==> config.mk <==
export PLATFORM = ihp-sg13g2
export DESIGN_NAME = shift_cmd_sequencer_flat
export DESIGN_NICKNAME = d
export VERILOG_FILES = /design/src/rtl/shift_cmd_sequencer_if.sv /design/src/rtl/shift_cmd_sequencer.sv /design/src/flat_wrapper.sv
export SDC_FILE = /design/constraint.sdc
export NUM_CORES = 1
export LEC_CHECK = 0
export BUFFER_PORTS_ARGS = -buffer_cell sg13g2_buf_2
export CAP_MARGIN = 20
export CORE_MARGIN = 24
export CORE_UTILIZATION = 59
export DETAILED_ROUTE_END_ITERATION = 10
export PLACE_DENSITY = 0.93
export SLEW_MARGIN = 20
export SYNTH_ARGS = -nofsm -noshare
export SYNTH_HDL_FRONTEND = slang
export SYNTH_SLANG_ARGS = --single-unit
==> constraint.sdc <==
create_clock -name clk -period 1.3 [get_ports clk]
set_input_delay 0.13 -clock clk [delete_from_list [all_inputs] [get_ports clk]]
set_output_delay 0.13 -clock clk [all_outputs]
set_load 0.01 [all_outputs]
==> src/rtl/shift_cmd_sequencer_if.sv <==
// Command channel into the shift-register sequencer: one op with its data and
// repeat count per valid/ready handshake.
interface shift_cmd_sequencer_if #(
   parameter int W  = 8,
   parameter int CW = 4
);
   logic          cmd_valid;
   logic          cmd_ready;
   logic [1:0]    cmd_op;
   logic [W-1:0]  cmd_data;
   logic [CW-1:0] cmd_count;

   modport master (
      output cmd_valid,
      output cmd_op,
      output cmd_data,
      output cmd_count,
      input  cmd_ready
   );

   modport slave (
      input  cmd_valid,
      input  cmd_op,
      input  cmd_data,
      input  cmd_count,
      output cmd_ready
   );
endinterface

==> src/rtl/shift_cmd_sequencer.sv <==
// Queues LOAD/SHL/SHR/HOLD commands and drives the universal shift register,
// tracking its contents in a shadow copy so idle cycles reload the same value.
module shift_cmd_sequencer #(
   parameter int W     = 8,
   parameter int CW    = 4,
   parameter int DEPTH = 4
) (
   input  logic                 clk,
   input  logic                 reset,
   shift_cmd_sequencer_if.slave cmd,
   output logic                 shift_left,
   output logic                 shift_right,
   output logic [W-1:0]         parallel_in,
   output logic [W-1:0]         shadow,
   output logic                 busy,
   output logic                 done
);

   typedef enum logic [1:0] {
      OP_LOAD = 2'b00,
      OP_SHL  = 2'b01,
      OP_SHR  = 2'b10,
      OP_HOLD = 2'b11
   } op_t;

   typedef enum logic [1:0] {
      IDLE = 2'b00,
      EXEC = 2'b01,
      DONE = 2'b10
   } state_t;

   localparam int AW = $clog2(DEPTH);
   localparam int EW = 2 + W + CW;
   localparam logic [AW:0]   PTR_ONE = 1;
   localparam logic [CW-1:0] CNT_ONE = 1;

   state_t        state;
   state_t        state_next;

   logic [EW-1:0] fifo_mem [DEPTH];
   logic [AW:0]   wr_ptr;
   logic [AW:0]   rd_ptr;
   logic          fifo_full;
   logic          fifo_empty;
   logic          push;
   logic          pop;
   logic [EW-1:0] head;
   op_t           head_op;
   logic [W-1:0]  head_data;
   logic [CW-1:0] head_count;

   op_t           cur_op;
   logic [W-1:0]  cur_data;
   logic [CW-1:0] cnt;

   // Extra pointer bit distinguishes a full FIFO from an empty one.
   assign fifo_empty    = (wr_ptr == rd_ptr);
   assign fifo_full     = (wr_ptr[AW] != rd_ptr[AW]) &&
                          (wr_ptr[AW-1:0] == rd_ptr[AW-1:0]);
   assign cmd.cmd_ready = !fifo_full;
   assign push          = cmd.cmd_valid && !fifo_full;
   assign pop           = (state == IDLE) && !fifo_empty;

   assign head       = fifo_mem[rd_ptr[AW-1:0]];
   assign head_op    = op_t'(head[EW-1 -: 2]);
   assign head_data  = head[CW +: W];
   assign head_count = head[CW-1:0];

   always_ff @(posedge clk) begin
      if (push) begin
         fifo_mem[wr_ptr[AW-1:0]] <= {cmd.cmd_op, cmd.cmd_data, cmd.cmd_count};
      end
   end

   always_ff @(posedge clk) begin
      if (reset) begin
         wr_ptr <= '0;
         rd_ptr <= '0;
      end else begin
         if (push) begin
            wr_ptr <= wr_ptr + PTR_ONE;
         end
         if (pop) begin
            rd_ptr <= rd_ptr + PTR_ONE;
         end
      end
   end

   // The shadow follows exactly what the register will do on each edge.
   always_ff @(posedge clk) begin
      if (reset) begin
         cur_op   <= OP_LOAD;
         cur_data <= '0;
         cnt      <= '0;
         shadow   <= '0;
      end else begin
         if (pop) begin
            cur_op   <= head_op;
            cur_data <= head_data;
            cnt      <= head_count;
         end
         if (state == EXEC) begin
            case (cur_op)
               OP_LOAD: shadow <= cur_data;
               OP_SHL: begin
                  shadow <= {shadow[W-2:0], 1'b0};
                  cnt    <= cnt - CNT_ONE;
               end
               OP_SHR: begin
                  shadow <= {1'b0, shadow[W-1:1]};
                  cnt    <= cnt - CNT_ONE;
               end
               default: cnt <= cnt - CNT_ONE;
            endcase
         end
      end
   end

   always_ff @(posedge clk) begin
      if (reset) begin
         state <= IDLE;
      end else begin
         state <= state_next;
      end
   end

   // A zero-count action has nothing to execute, so it skips straight to DONE.
   always_comb begin
      state_next = state;
      case (state)
         IDLE: begin
            if (!fifo_empty) begin
               if ((head_op != OP_LOAD) && (head_count == '0)) begin
                  state_next = DONE;
               end else begin
                  state_next = EXEC;
               end
            end
         end
         EXEC: begin
            if ((cur_op == OP_LOAD) || (cnt == CNT_ONE)) begin
               state_next = DONE;
            end
         end
         DONE:    state_next = IDLE;
         default: state_next = IDLE;
      endcase
   end

   always_comb begin
      shift_left  = 1'b0;
      shift_right = 1'b0;
      parallel_in = shadow;
      done        = (state == DONE);
      busy        = (state != IDLE) || !fifo_empty;
      if (state == EXEC) begin
         case (cur_op)
            OP_LOAD: parallel_in = cur_data;
            OP_SHL:  shift_left  = 1'b1;
            OP_SHR:  shift_right = 1'b1;
            default: parallel_in = shadow;
         endcase
      end
   end

endmodule

==> src/flat_wrapper.sv <==
// flat-port wrapper written by rule: the top's interface ports become plain ports
module shift_cmd_sequencer_flat 
#(
   parameter int W     = 8,
   parameter int CW    = 4,
   parameter int DEPTH = 4
)
  (clk, reset, shift_left, shift_right, parallel_in, shadow, busy, done, cmd_cmd_valid, cmd_cmd_op, cmd_cmd_data, cmd_cmd_count, cmd_cmd_ready);
  shift_cmd_sequencer_if #(.W(W), .CW(CW)) cmd_i ();
  input  logic clk;
  input  logic reset;
  output logic shift_left;
  output logic shift_right;
  output logic [W-1:0] parallel_in;
  output logic [W-1:0] shadow;
  output logic busy;
  output logic done;
  input wire logic [$bits(cmd_i.cmd_valid)-1:0] cmd_cmd_valid;
  input wire logic [$bits(cmd_i.cmd_op)-1:0] cmd_cmd_op;
  input wire logic [$bits(cmd_i.cmd_data)-1:0] cmd_cmd_data;
  input wire logic [$bits(cmd_i.cmd_count)-1:0] cmd_cmd_count;
  output wire logic [$bits(cmd_i.cmd_ready)-1:0] cmd_cmd_ready;
  assign cmd_i.cmd_valid = cmd_cmd_valid;
  assign cmd_i.cmd_op = cmd_cmd_op;
  assign cmd_i.cmd_data = cmd_cmd_data;
  assign cmd_i.cmd_count = cmd_cmd_count;
  assign cmd_cmd_ready = cmd_i.cmd_ready;
  shift_cmd_sequencer #(.W(W), .CW(CW), .DEPTH(DEPTH)) u_core (.clk(clk), .reset(reset), .cmd(cmd_i), .shift_left(shift_left), .shift_right(shift_right), .parallel_in(parallel_in), .shadow(shadow), .busy(busy), .done(done));
endmodule
# Word-level counts from Yosys, hierarchy flattened
# Memory sizes are Yosys's and may differ from the RTL's. A register that Yosys moved wholly into a read port is not among the register bits.
# Index checks and enable logic that the tools add are counted.
[word_totals] reg_bits=30 n_memories=1 inputBits=17 ramBits=56
[memory_table] name="u_core.fifo_mem" depth=4 word_bits=14 rd=1 rd_clocked_by_memory_dff=1 write_ports=1 line_no="shift_cmd_sequencer.sv:40" text="logic [EW-1:0] fifo_mem [DEPTH];"
[classes] muxes=18 n_reduce_logical=16 eq_ne=10 addsub=3
[ops] operator="$pmux 8 s3" n=1
[ops] operator="$mux 8" n=2
[ops] operator="$mux 4" n=3
[ops] operator="$mux 2" n=5
[ops] operator="$add 3x1->3 const B" n=2
[ops] operator="$mux 1" n=6
[ops] operator="$eq 2x1->1 const B" n=2
[ops] operator="$eq 2x2->1 const B" n=2
[ops] operator="$eq 4x1->1 const B" n=1
[ops] operator="$logic_and 1x1->1" n=4
[ops] operator="$logic_not 2->1" n=2
[ops] operator="$logic_not 4->1" n=1
[ops] operator="$ne 2x2->1 const B" n=2
[ops] operator="$pmux 2 s2" n=1
[ops] operator="$reduce_and 2->1" n=2
[ops] operator="$reduce_bool 2->1" n=2
[ops] operator="$sub 4x1->4 const B" n=1
[ops] operator="$eq 3x3->1" n=1
[ops] operator="$reduce_bool 3->1" n=1
[ops] operator="$eq 2x2->1" n=1
[ops] operator="$logic_not 1->1" n=2
[ops] operator="$logic_or 1x1->1" n=2
[ops] operator="$ne 1x1->1" n=1

# Logic depth before layout (Yosys ltp)
# Gate-level depths: netlist (run 1).
[logic_depth] depth_word=6 ltp_mapped=7

# Least setup slack after synthesis (run 1)
# OpenSTA, ideal clock, no wires.
[synth_path] path_kind="reg2reg" startpoint="reg u_core.wr_ptr[0]" endpoint="mem u_core.fifo_mem[1][10] (netlist bit)" path_buffers=2 path_slack_ns=0.155 synth_period_minus_slack_ns=1.145 arrival_ns=1.023 path_stages_with_launch=8 setup_time_ns=0.122 cell_sequence="dfrbpq_1 -> xnor2_1 -> nand3_1 -> nand3_1 -> nand2b_2 -> buf_8 -> buf_16 -> mux2_1"
[synth_between] elab_chain_cells=6
[synth_lines] element="start: declaration" line_no="shift_cmd_sequencer.sv:41" text="logic [AW:0] wr_ptr;"
[synth_lines] element="start signal: assignment" line_no="shift_cmd_sequencer.sv:81" text="wr_ptr <= wr_ptr + PTR_ONE;"
[synth_lines] element="$eq 2x2->1" line_no="shift_cmd_sequencer.sv:59" text="(wr_ptr[AW-1:0] == rd_ptr[AW-1:0]);"
[synth_lines] element="$logic_and 1x1->1" line_no="shift_cmd_sequencer.sv:58" text="assign fifo_full = (wr_ptr[AW] != rd_ptr[AW]) &&"
[synth_lines] element="$logic_not 1->1"
[synth_lines] element="via cmd_cmd_ready" line_no="flat_wrapper.sv:22" text="output wire logic [$bits(cmd_i.cmd_ready)-1:0] cmd_cmd_ready;"
[synth_lines] element="$logic_and 1x1->1" line_no="shift_cmd_sequencer.sv:61" text="assign push = cmd.cmd_valid && !fifo_full;"
[synth_lines] element="$mux 1" line_no="shift_cmd_sequencer.sv:70" text="if (push) begin"
[synth_lines] element="$mux 1 (implied by the code)" line_no="shift_cmd_sequencer.sv:71" text="fifo_mem[wr_ptr[AW-1:0]] <= {cmd.cmd_op, cmd.cmd_data, cmd.cmd_count};"
[synth_lines] element="end: declaration" line_no="shift_cmd_sequencer.sv:40"
# The timed path passes the listed nets, and every way through them passes these cells.

# Worst setup path in the final report (run 1)
[layout_path] startpoint="reg u_core.rd_ptr[1]" endpoint="out busy"
[layout_between] elab_chain_cells=3
[layout_lines] element="start: declaration" line_no="shift_cmd_sequencer.sv:42" text="logic [AW:0] rd_ptr;"
[layout_lines] element="start signal: assignment" line_no="shift_cmd_sequencer.sv:84" text="rd_ptr <= rd_ptr + PTR_ONE;"
[layout_lines] element="$eq 3x3->1" line_no="shift_cmd_sequencer.sv:57" text="assign fifo_empty = (wr_ptr == rd_ptr);"
[layout_lines] element="$logic_not 1->1" line_no="shift_cmd_sequencer.sv:155" text="busy = (state != IDLE) || !fifo_empty;"
[layout_lines] element="$logic_or 1x1->1" line_no="shift_cmd_sequencer.sv:155"
[layout_lines] element="end: declaration" line_no="flat_wrapper.sv:16" text="output logic busy;"
# Every way passes these cells.

==> impl_metrics.csv, run 1 <==
group,metric,value,unit
run,drv_cap,0,
synthesis,synthTopCellsByCount,"dfrbpq_1, mux2_1, nand2_1",
layout,finalNetCount,521,
timing,holdWs,90.79,ps
timing,fin_skew,3.572,ps
placed_design,dp_hpwl,9327,um
setup_path,crit_top_cell,"buf_2",
global_route,grt_use_total,0.06719,
setup_path,reg2reg_slack,50,ps
power_and_ir_drop,netSwitchingPower,2345,uW
synthesis,ys_seq_elements,88,
floorplan,rows,29,
layout,antenna_cells,0,
synthesis,ys.flop_type,"dfrbpq_1",
route,ant_nets,0,
outcome,violations,"fanout limit",
route,routed_wl,13670,um
setup_path,slowest_delay,210,ps
timing,worst_pin_slew,366.7,ps
setup_path,r2r_start,"u_core.rd_ptr[1]",
synthesis,yosys_warnings,1,
layout,final_cell_area,9357,um2
clocking,clk_latency,330,ps
setup_path,crit_fanout,3,
power_and_ir_drop,clock_power_share,0.170,
timing,finalCritPeriodShare,0.9683,
floorplan,die_y,162.6,um
floorplan,initial_core_util,0.6182,
setup_path,r2r-end,"u_core.fifo_mem[0][0]",
synthesis,yosys.area.top_type,"dfrbpq_1",
synthesis,ys_types,32,
power_and_ir_drop,power_frac_seq,0.563,
route,initialDrtViolationCount,232,
route,drc,0,
timing,drv_slew,0,
clocking,cts_root_buffer,"buf_4",
global_route,grt_max_degree,17,
synthesis,avgSynthCellArea,23.04,um2
clocking,cts.sinks,88,
placed_design,place_inst,464,
global_route,grt-ovfl-total,0,
timing,period_minus_slack,1259,ps
route,vias,3064,
setup_path,crit_buf_inv,2,
route,drtPass1Iterations,4,
clocking,cts_tree,"built",
setup_path,crit_type,"reg2out",
setup_path,start_kind,"flop",
power_and_ir_drop,p_comb_frac,0.267,
power_and_ir_drop,p_int,7306,uW
global_route,grt_pass1_wl,20120,um
power_and_ir_drop,peakVddDrop,15.38,mV
setup_path,startpoint,"u_core.rd_ptr[1]",
setup_path,arrival,1130,ps
floorplan,dieArea,26420,um2
synthesis,syn_inst,336,
floorplan,die_width,162.6,um
placed_design,portBuffers,37,
setup_path,cp-endpoint,"busy",
global_route,antenna_found_initial,0,
synthesis,ys_seq_area_frac,0.5568,
layout,layout.cells.non_filler,510,
timing,finalSetupViolCount,0,
setup_path,r2r_cells,7,
setup_path,cp_slowest_cell,"dfrbpq_2",
layout,n_fill_cell,466,
floorplan,core,12520,um2
layout,drive_gt1_frac,0.1686,
timing,hold_violations,0,
timing,fmax,794.4,MHz
power_and_ir_drop,cellLeakagePower,0.2715,uW
outcome,outcome,"complete, but fails checks",
placed_design,routabilityCongestion,0.5159,
power_and_ir_drop,finalPower,9652,uW
setup_path,worstPathCellList,"xnor2_1 > nand3b_1 > buf_2 > nand2b_1 > buf_2",
worst_hold_path,hold_path_class,"in2reg",
synthesis,netlist_area,7742,um2
route,routedWlPerCell,26.80,um
placed_design,placed_area,8571,um2
synthesis,yosysMostFrequentCell,"dfrbpq_1",
route,avgViaCountPerCell,6.008,
clocking,path_clk_slew,40,ps
setup_path,cp.required,1170,ps
power_and_ir_drop,switching_share,0.2430,
setup_path,end_kind,"primary output",
setup_path,critPathTopFamily,"simple AND/OR/NAND/NOR gates",
setup_path,path_depth,5,
layout,syn_to_final_growth,20.86,%
synthesis,synth_area_leaders,"dfrbpq_1, mux2_1, mux4_1",
global_route,grt_pass1_vias,3041,
timing,slew_headroom,0.8538,
floorplan,pin_count,38,
clocking,cts_inserted_buffers,17,
clocking,cts.path.max_buffers,2,
synthesis,synth.top_cell.area_share,0.5568,
power_and_ir_drop,p_per_area,1032,nW/um2
clocking,htreeDepth,4,
floorplan,tap_cells,0,
timing,drv_fanout,1,
cell type report:
type,count,area (um2),area share
timing repair buffer,84,894.5,0.09560
clock inverter,8,43.55,0.004654
clock buffer,17,391.9,0.04188
sequential,88,4324,0.4621
inverter,12,65.32,0.006981
tie,88,638.7,0.06826
multi-input combinational,213,2999,0.3205
power groups by stage:
stage,registers [uW],logic (uW),clock network [uW]
6_report,5440,2580,1640
5_1_grt,5530,2820,1770
4_1_cts,5410,2440,1650
3_5_place_dp,5450,2360,0
3_3_place_gp,5400,2260,0
2_1_floorplan,5260,1890,0
cells in the final DEF (no fill, tap or decap), types with 5 or more instances in the layout:
cell type,synthesis,routed
a21oi_1,26,26
nor2_1,19,18
mux4_1,14,14
dfrbpq_1,88,81
dlygate4sd3_1,0,15
o21ai_1,10,10
nand3_1,5,5
inv_1,12,20
mux2_1,58,58
buf_2,6,43
a221oi_1,8,8
nand2b_1,5,5
or2_1,7,7
mux2_2,5,5
buf_8,5,19
tiehi,1,88
dfrbpq_2,0,7
buf_1,7,20
nand2_1,27,25
registers in the layout (all words and copies together) (netlist names), named ones only:
| register | count |
|---|---|
| u_core.state | 2 |
| u_core.cur_op | 2 |
| u_core.shadow | 8 |
| u_core.cur_data | 8 |
| u_core.fifo_mem | 56 |
| u_core.rd_ptr | 3 |
| u_core.wr_ptr | 3 |
| u_core.cnt | 4 |
kinds of logic after synthesis:
group / count (synthesis) / share of synthesized area
DFF: 88 / 0.5568
AOI/OAI and AO/OA: 48 / 0.06327
xor gates and xnor gates: 8 / 0.01500
other: 1 / 0.0009374
muxes: 77 / 0.2177
and+or+nand+nor: 80 / 0.08953
buffers and inverters: 34 / 0.05671
worst register-to-register path, stage by stage (launching register included):
cell,delay (ps)
dfrbpq_2,210
xnor2_1,130
nand3_1,70
buf_4,100
nand3b_1,100
nand2b_2,240
buf_8,150
mux2_1,140
layer usage:
layer,wire length (um),track usage,vias up
Metal5,0,0,-
Metal1,-,-,1530
Metal2,7278,0.1773,1398
Metal4,911,0.001375,0
Metal3,5480,0.09910,136
worst min path at each step:
| stage | slack (ps) | endpoint | from | depth (start not counted) |
|---|---|---|---|---|
| final | 90 | u_core.wr_ptr[0] | cmd_cmd_valid | 4 |
| after CTS | 0.6 | u_core.fifo_mem[0][4] | cmd_cmd_data[0] | 2 |
| after global placement | 290 | u_core.cur_data[0] | u_core.cur_data[0] | 2 |
| after global routing | 70 | u_core.wr_ptr[0] | cmd_cmd_valid | 4 |
| after detailed placement | 290 | u_core.wr_ptr[1] | reset | 2 |
| after floorplan | 190 | u_core.state[1] | reset | 1 |
per-stage QoR:
step	TNS (ps)	setup WS (ps)	util
6_report	0	41.26	0.7472
5_1_grt	-243.0	-58.50	0.7472
4_1_cts	0	14.26	0.7325
3_5_place_dp	0	35.52	0.6844
3_3_place_gp	0	75.84	0.6844
2_1_floorplan	0	155.2	-
what timing repair did:
action / 4_1_cts / 5_1_grt
hold buffers: 8 / 7
hold endpoints to repair: 14 / 15
setup buffers: 3 / 3
resized for setup: 4 / 14
pin swaps: 1 / 3
endpoints found under the setup margin: 9 / 57
gates cloned: 0 / 0
(Power assumes the default switching activity.)
==> inputs of run 2 (changes only) <==
--- a/config.mk
+++ b/config.mk
@@ -5,12 +5,14 @@
 export SDC_FILE = /design/constraint.sdc
 export NUM_CORES = 1
 export LEC_CHECK = 0
+export ABC_AREA = 1
 export BUFFER_PORTS_ARGS = -buffer_cell sg13g2_buf_2
 export CAP_MARGIN = 20
 export CORE_MARGIN = 24
 export CORE_UTILIZATION = 59
 export DETAILED_ROUTE_END_ITERATION = 10
-export PLACE_DENSITY = 0.93
+export HOLD_SLACK_MARGIN = 0.1
+export PLACE_DENSITY = 0.92
 export SLEW_MARGIN = 20
 export SYNTH_ARGS = -nofsm -noshare
 export SYNTH_HDL_FRONTEND = slang
==> run 2 against run 1 <==
- the run still ends with fanout limit unresolved
- design area is 3.5% higher
- via count is 29% higher
- die area is 2.7% higher
- largest power group unchanged
- critical path type unchanged
- final cell count is 35% higher
- sequential share of layout area is 1.6 points lower
- flip-flop and latch count stayed put
- worst hold slack better by 200 ps
- non-clock buffer count is 19 higher
==> impl_metrics.csv, run 2 <==
group,metric,value,unit
synthesis,netlist_area,8036,um2
clocking,clk_latency,340,ps
floorplan,dieArea,27130,um2
clocking,htreeDepth,4,
floorplan,tap_cells,0,
route,vias,3946,
outcome,violations,"fanout limit",
layout,largest_reg_flops,56,
setup_path,end_kind,"primary output",
worst_hold_path,hold_path_class,"reg2reg",
placed_design,portBuffers,37,
setup_path,cp_slowest_cell,"dfrbpq_2",
route,drtPass1Iterations,5,
timing,rsz0062_at_grt,"true",
setup_path,crit_fanout,7,
route,routed_wl,14810,um
layout,final_cell_mix,"nand2_1, o21ai_1, tiehi",
route,avgViaCountPerCell,5.752,
synthesis,yosysMostFrequentCell,"nand2_1",
setup_path,slowest_delay,210,ps
layout,final_common_cell,"nand2_1",
power_and_ir_drop,cellLeakagePower,0.2885,uW
clocking,cts_tree,"built",
timing,hold_violations,0,
placed_design,routabilityCongestion,0.4924,
layout,n_fill_cell,565,
setup_path,r2r_start,"u_core.wr_ptr[2]",
floorplan,die_width,164.7,um
setup_path,crit_top_cell,"buf_2",
power_and_ir_drop,peakVddDrop,15.08,mV
floorplan,core,13230,um2
timing,finalCritPeriodShare,0.9534,
clocking,path_clk_slew,40,ps
timing,drv_fanout,1,
placed_design,pre_cts_ws,88.45,ps
global_route,grt_max_degree,17,
synthesis,ys_types,27,
setup_path,cp.required,1170,ps
floorplan,initial_core_util,0.6075,
route,drc,0,
synthesis,syn_inst,500,
power_and_ir_drop,p_per_area,941.2,nW/um2
layout,syn_to_final_growth,20.52,%
clocking,cts_inserted_buffers,17,
synthesis,synth_xor_area_frac,0.007225,
timing,setup_ws,60.59,ps
layout,drive_gt1_frac,0.1370,
timing,fmax,806.8,MHz
layout,finalNetCount,697,
setup_path,start_kind,"flop",
setup_path,crit_type,"reg2out",
synthesis,ys.flop_type,"dfrbpq_1",
clocking,cts_root_buffer,"buf_4",
synthesis,synth_compound_area_frac,0.1729,
timing,slew_headroom,0.8665,
synthesis,synth.top_cell.area_share,0.5365,
floorplan,die_y,164.7,um
setup_path,arrival,1110,ps
clocking,cts.sinks,88,
route,routedWlPerCell,21.59,um
floorplan,pin_count,38,
synthesis,avgSynthCellArea,16.07,um2
synthesis,muxShareOfSynthArea,0.01806,
floorplan,rows,30,
synthesis,synth_comb_area_leader,"compound AO/OA/AOI/OAI gates",
setup_path,crit_buf_inv,4,
timing,drv_slew,0,
global_route,grt_use_total,0.07620,
global_route,grt-ovfl-total,0,
route,initialDrtViolationCount,217,
timing,worst_pin_slew,334.8,ps
placed_design,dp_hpwl,10870,um
layout,antenna_cells,0,
placed_design,place_inst,635,
global_route,antenna_found_initial,0,
timing,finalSetupTns,0,ps
synthesis,synth-simple-area-share,0.1714,
timing,finalSetupViolCount,0,
run,drv_cap,0,
route,ant_nets,0,
synthesis,synthTopCellsByCount,"nand2_1, o21ai_1, dfrbpq_1",
synthesis,ys_seq_area_frac,0.5365,
global_route,grt_pass1_vias,3860,
setup_path,critPathTopFamily,"buffers and inverters",
worst_hold_path,min_from,"u_core.fifo_mem[3][1]",
clocking,cts.path.max_buffers,2,
timing,fin_skew,2.628,ps
synthesis,synth_area_leaders,"dfrbpq_1, o21ai_1, nand2_1",
setup_path,startpoint,"u_core.cur_op[1]",
timing,period_minus_slack,1239,ps
outcome,outcome,"complete, but fails checks",
setup_path,worstPathCellList,"inv_4 > nand4_1 > buf_2 > buf_8 > o21ai_1 > buf_2",
layout,layout.cells.non_filler,686,
synthesis,ys_seq_elements,88,
synthesis,yosys_warnings,1,
global_route,grt_pass1_wl,23740,um
synthesis,yosys.area.top_type,"dfrbpq_1",
run 2: cell count changes in the layout (fill, tap and decap cells not counted), moves of 7 or more:
cell	previous run	this run
a21oi_1	26	47
mux4_1	14	0
nor2b_1	2	10
inv_1	20	50
mux2_1	58	8
o21ai_1	10	91
or2_1	7	0
nand2_1	25	111
buf_1	20	33
run 2: tightest hold or removal path: cells and delay by family (launching register included):
kind / cells / cell delay [ps]
AND/OR/NAND/NOR: 1 / 40
AO/OA/AOI/OAI: 1 / 40
flip-flops: 1 / 180
run 2: power by group:
part	switching, uW	internal [uW]	total (uW)
registers	400	4770	5170
logic	1360	943	2300
clock network	696	947	1640
total	2460	6660	9120
run 2: area by class of cell:
| cell class | instances | area (um2) | share of cell area |
|---|---|---|---|
| Clock inverter | 8 | 43.55 | 0.004496 |
| Timing Repair Buffer | 103 | 1045 | 0.1079 |
| Clock buffer | 17 | 391.9 | 0.04046 |
| Sequential cell | 88 | 4320 | 0.4460 |
| Inverter | 47 | 268.5 | 0.02773 |
| Multi-Input combinational cell | 335 | 2977 | 0.3074 |
| Tie cell | 88 | 638.7 | 0.06594 |
run 2: worst paths after layout:
kind | cells past startpoint | slack (ps) | end
max | 6 | 60 | parallel_in[7]
min reg2reg | 2 | 290 | u_core.fifo_mem[3][1]
min | 2 | 290 | u_core.fifo_mem[3][1]
max reg2reg | 7 | 80 | u_core.fifo_mem[3][2]
run 2: repair_timing:
item,CTS,global route
endpoints found under the hold margin,64,0
gates cloned,0,0
endpoints found under the setup margin,8,47
resized for setup,1,21
hold buffers,16,0
pin swaps,1,6
setup buffers,2,8
run 2: cell families (layout without fill, tap and decap cells):
group | after synthesis | after routing
simple gates | 175 | 175
buf+inv | 76 | 175
compound gates | 148 | 148
other cells | 1 | 88
mux | 8 | 8
xor+xnor | 4 | 4
flops | 88 | 88
run 2: per-layer routing:
metal   vias up  share of wire  GRT usage  routed length [um]
Metal1     2002              -          -                   -
Metal5        -              0          0                   0
Metal4        0          0.053          0                 784
Metal3      141           0.42     0.1099                6179
Metal2     1803           0.53     0.2061                7848
run 2: stage by stage:
step	utilization	cell area (um2)	total power, uW	hold slack [ps]
6_report	0.7322	9685	9116	289.5
5_1_grt	0.7322	9685	9572	305.0
4_1_cts	0.7237	9573	9016	291.8
3_5_place_dp	0.6697	8858	7325	280.6
3_3_place_gp	0.6697	8858	7167	277.2
2_1_floorplan	-	8667	6632	231.7
==> inputs of run 3 (changes only) <==
--- a/config.mk
+++ b/config.mk
@@ -5,14 +5,13 @@
 export SDC_FILE = /design/constraint.sdc
 export NUM_CORES = 1
 export LEC_CHECK = 0
-export ABC_AREA = 1
 export BUFFER_PORTS_ARGS = -buffer_cell sg13g2_buf_2
 export CAP_MARGIN = 20
 export CORE_MARGIN = 24
 export CORE_UTILIZATION = 59
 export DETAILED_ROUTE_END_ITERATION = 10
 export HOLD_SLACK_MARGIN = 0.1
-export PLACE_DENSITY = 0.92
+export PLACE_DENSITY = 0.93
 export SLEW_MARGIN = 20
 export SYNTH_ARGS = -nofsm -noshare
 export SYNTH_HDL_FRONTEND = slang
==> run 3 against run 2 <==
- the run still ends with fanout limit unresolved
- utilization rose by 1.6 points
- worst setup slack worse by 1.2 ps
- global-route usage is 0.66 points lower
- design area is 3.2% lower
- clock power about the same
- via count shrank 23%
- non-clock buffer count is 19 lower
==> impl_metrics.csv, run 3 (synthesis gave the netlist of run 1 again) <==
group,metric,value,unit
outcome,outcome,"complete, but fails checks",
outcome,violations,"fanout limit",
clocking,cts_root_buffer,"buf_4",
floorplan,tap_cells,0,
route,drtPass1Iterations,4,
clocking,path_clk_slew,30,ps
route,avgViaCountPerCell,5.990,
placed_design,pre_cts_ws,35.52,ps
setup_path,reg2reg_slack,60,ps
route,routedWlPerCell,26.27,um
layout,final_common_cell,"tiehi",
floorplan,initial_core_util,0.6182,
setup_path,start_kind,"flop",
clocking,cts_tree,"built",
global_route,grt-ovfl-total,0,
layout,n_fill_cell,468,
route,drc,0,
route,vias,3055,
layout,drive_gt1_frac,0.1686,
setup_path,cp-endpoint,"u_core.fifo_mem[0][1]",
run,drv_cap,0,
power_and_ir_drop,peakVddDrop,17.27,mV
power_and_ir_drop,cellLeakagePower,0.2716,uW
power_and_ir_drop,p_per_area,1028,nW/um2
route,routed_wl,13400,um
setup_path,r2r-end,"u_core.fifo_mem[0][1]",
timing,slew_headroom,0.8541,
floorplan,die_width,162.6,um
floorplan,die_y,162.6,um
global_route,grt_use_total,0.06964,
clocking,cts.path.max_buffers,2,
layout,syn_to_final_growth,21.05,%
timing,finalCritPeriodShare,0.9543,
placed_design,routabilityCongestion,0.5159,
timing,finalSetupViolCount,0,
worst_hold_path,hold_path_class,"reg2reg",
global_route,antenna_found_initial,0,
floorplan,pin_count,38,
timing,fin_skew,3.115,ps
setup_path,cp.required,1510,ps
clocking,cts_inserted_buffers,17,
floorplan,rows,29,
setup_path,end_kind,"flop",
clocking,clk_latency,330,ps
route,ant_nets,0,
setup_path,r2r_start,"u_core.wr_ptr[2]",
layout,antenna_cells,0,
timing,finalSetupTns,0,ps
placed_design,portBuffers,37,
timing,fmax,806.0,MHz
floorplan,dieArea,26420,um2
setup_path,startpoint,"u_core.wr_ptr[2]",
setup_path,r2r_cells,7,
timing,worst_pin_slew,365.9,ps
global_route,grt_max_degree,17,
layout,final_cell_mix,"tiehi, dfrbpq_1, mux2_1",
clocking,htreeDepth,4,
timing,period_minus_slack,1241,ps
timing,drv_slew,0,
setup_path,crit_fanout,8,
route,initialDrtViolationCount,220,
setup_path,arrival,1450,ps
layout,largest_reg_flops,56,
global_route,grt_pass1_wl,20860,um
timing,hold_violations,0,
layout,finalNetCount,521,
global_route,grt_pass1_vias,3121,
timing,setup_ws,59.37,ps
timing,drv_fanout,1,
clocking,cts.sinks,88,
placed_design,dp_hpwl,9327,um
setup_path,crit_type,"reg2reg",
floorplan,core,12520,um2
run 3: changes by cell type in the layout (fill, tap and decap cells not counted), sizes merged, moves of 3 or more:
cell	before	now
nor3	5	1
inv	55	20
nand2b	3	7
nor2b	13	3
nand3b	1	4
a21oi	47	26
mux4	0	14
xor2	0	4
mux2	8	63
buf	104	85
o21ai	91	10
nand2	116	27
nor2	27	19
or2	0	7
run 3: repair_timing:
item,in CTS,in global routing
hold endpoints to repair,68,0
setup endpoints to repair,9,57
pin swaps,1,4
hold buffers,16,0
setup buffers,3,2
gates resized for setup,4,15
run 3: worst min-delay path by stage:
stage | start | end | depth (start not counted) | slack [ps]
4_1_cts | reset | u_core.wr_ptr[1] | 3 | 310
5_1_grt | reset | u_core.wr_ptr[1] | 3 | 310
2_1_floorplan | reset | u_core.state[1] | 1 | 190
6_report | u_core.cnt[3] | u_core.cnt[3] | 2 | 310
3_5_place_dp | reset | u_core.wr_ptr[1] | 2 | 290
3_3_place_gp | u_core.cur_data[0] | u_core.cur_data[0] | 2 | 290
run 3: area by class of cell:
| type | instances | area (um2) | area share |
|---|---|---|---|
| multi-input cells | 213 | 2999 | 0.3200 |
| flip-flops and latches | 88 | 4324 | 0.4614 |
| clock buffers | 17 | 391.9 | 0.04182 |
| clock inverters | 8 | 43.55 | 0.004647 |
| repair buffers | 84 | 909.0 | 0.09700 |
| tie cells | 88 | 638.7 | 0.06815 |
| inverters | 12 | 65.32 | 0.006970 |
run 3: worst max-delay path, cell delays in order (launching register included):
cell and delay (ps):
dfrbpq_1 200, xor2_1 120, nand3_1 60, buf_4 100, nand3b_1 100, nand2b_2 250
buf_8 150, mux2_1 130
run 3: stage by stage:
step | std cells | hold WS, ps | total power (uW) | utilization | area (um2)
after floorplan | 423 | 191.4 | 7153 | - | 8373
after global placement | 464 | 287.3 | 7663 | 0.6844 | 8571
after detailed placement | 464 | 293.5 | 7807 | 0.6844 | 8571
after CTS | 508 | 305.1 | 9523 | 0.7430 | 9304
after global routing | 510 | 312.6 | 10110 | 0.7483 | 9371
final | 510 | 308.5 | 9630 | 0.7483 | 9371
run 3: power breakdown:
group	internal [uW]	switching, uW	total (uW)
logic	1400	1170	2570
clock network	946	682	1630
registers	4970	471	5440
total	7310	2320	9630
run 3: layer usage:
| layer | track usage | up-vias | routed length [um] |
|---|---|---|---|
| Metal3 | 0.1048 | 134 | 5449 |
| Metal5 | 0 | - | 4 |
| Metal4 | 0.002405 | 2 | 781 |
| Metal1 | - | 1529 | - |
| Metal2 | 0.1801 | 1390 | 7161 |
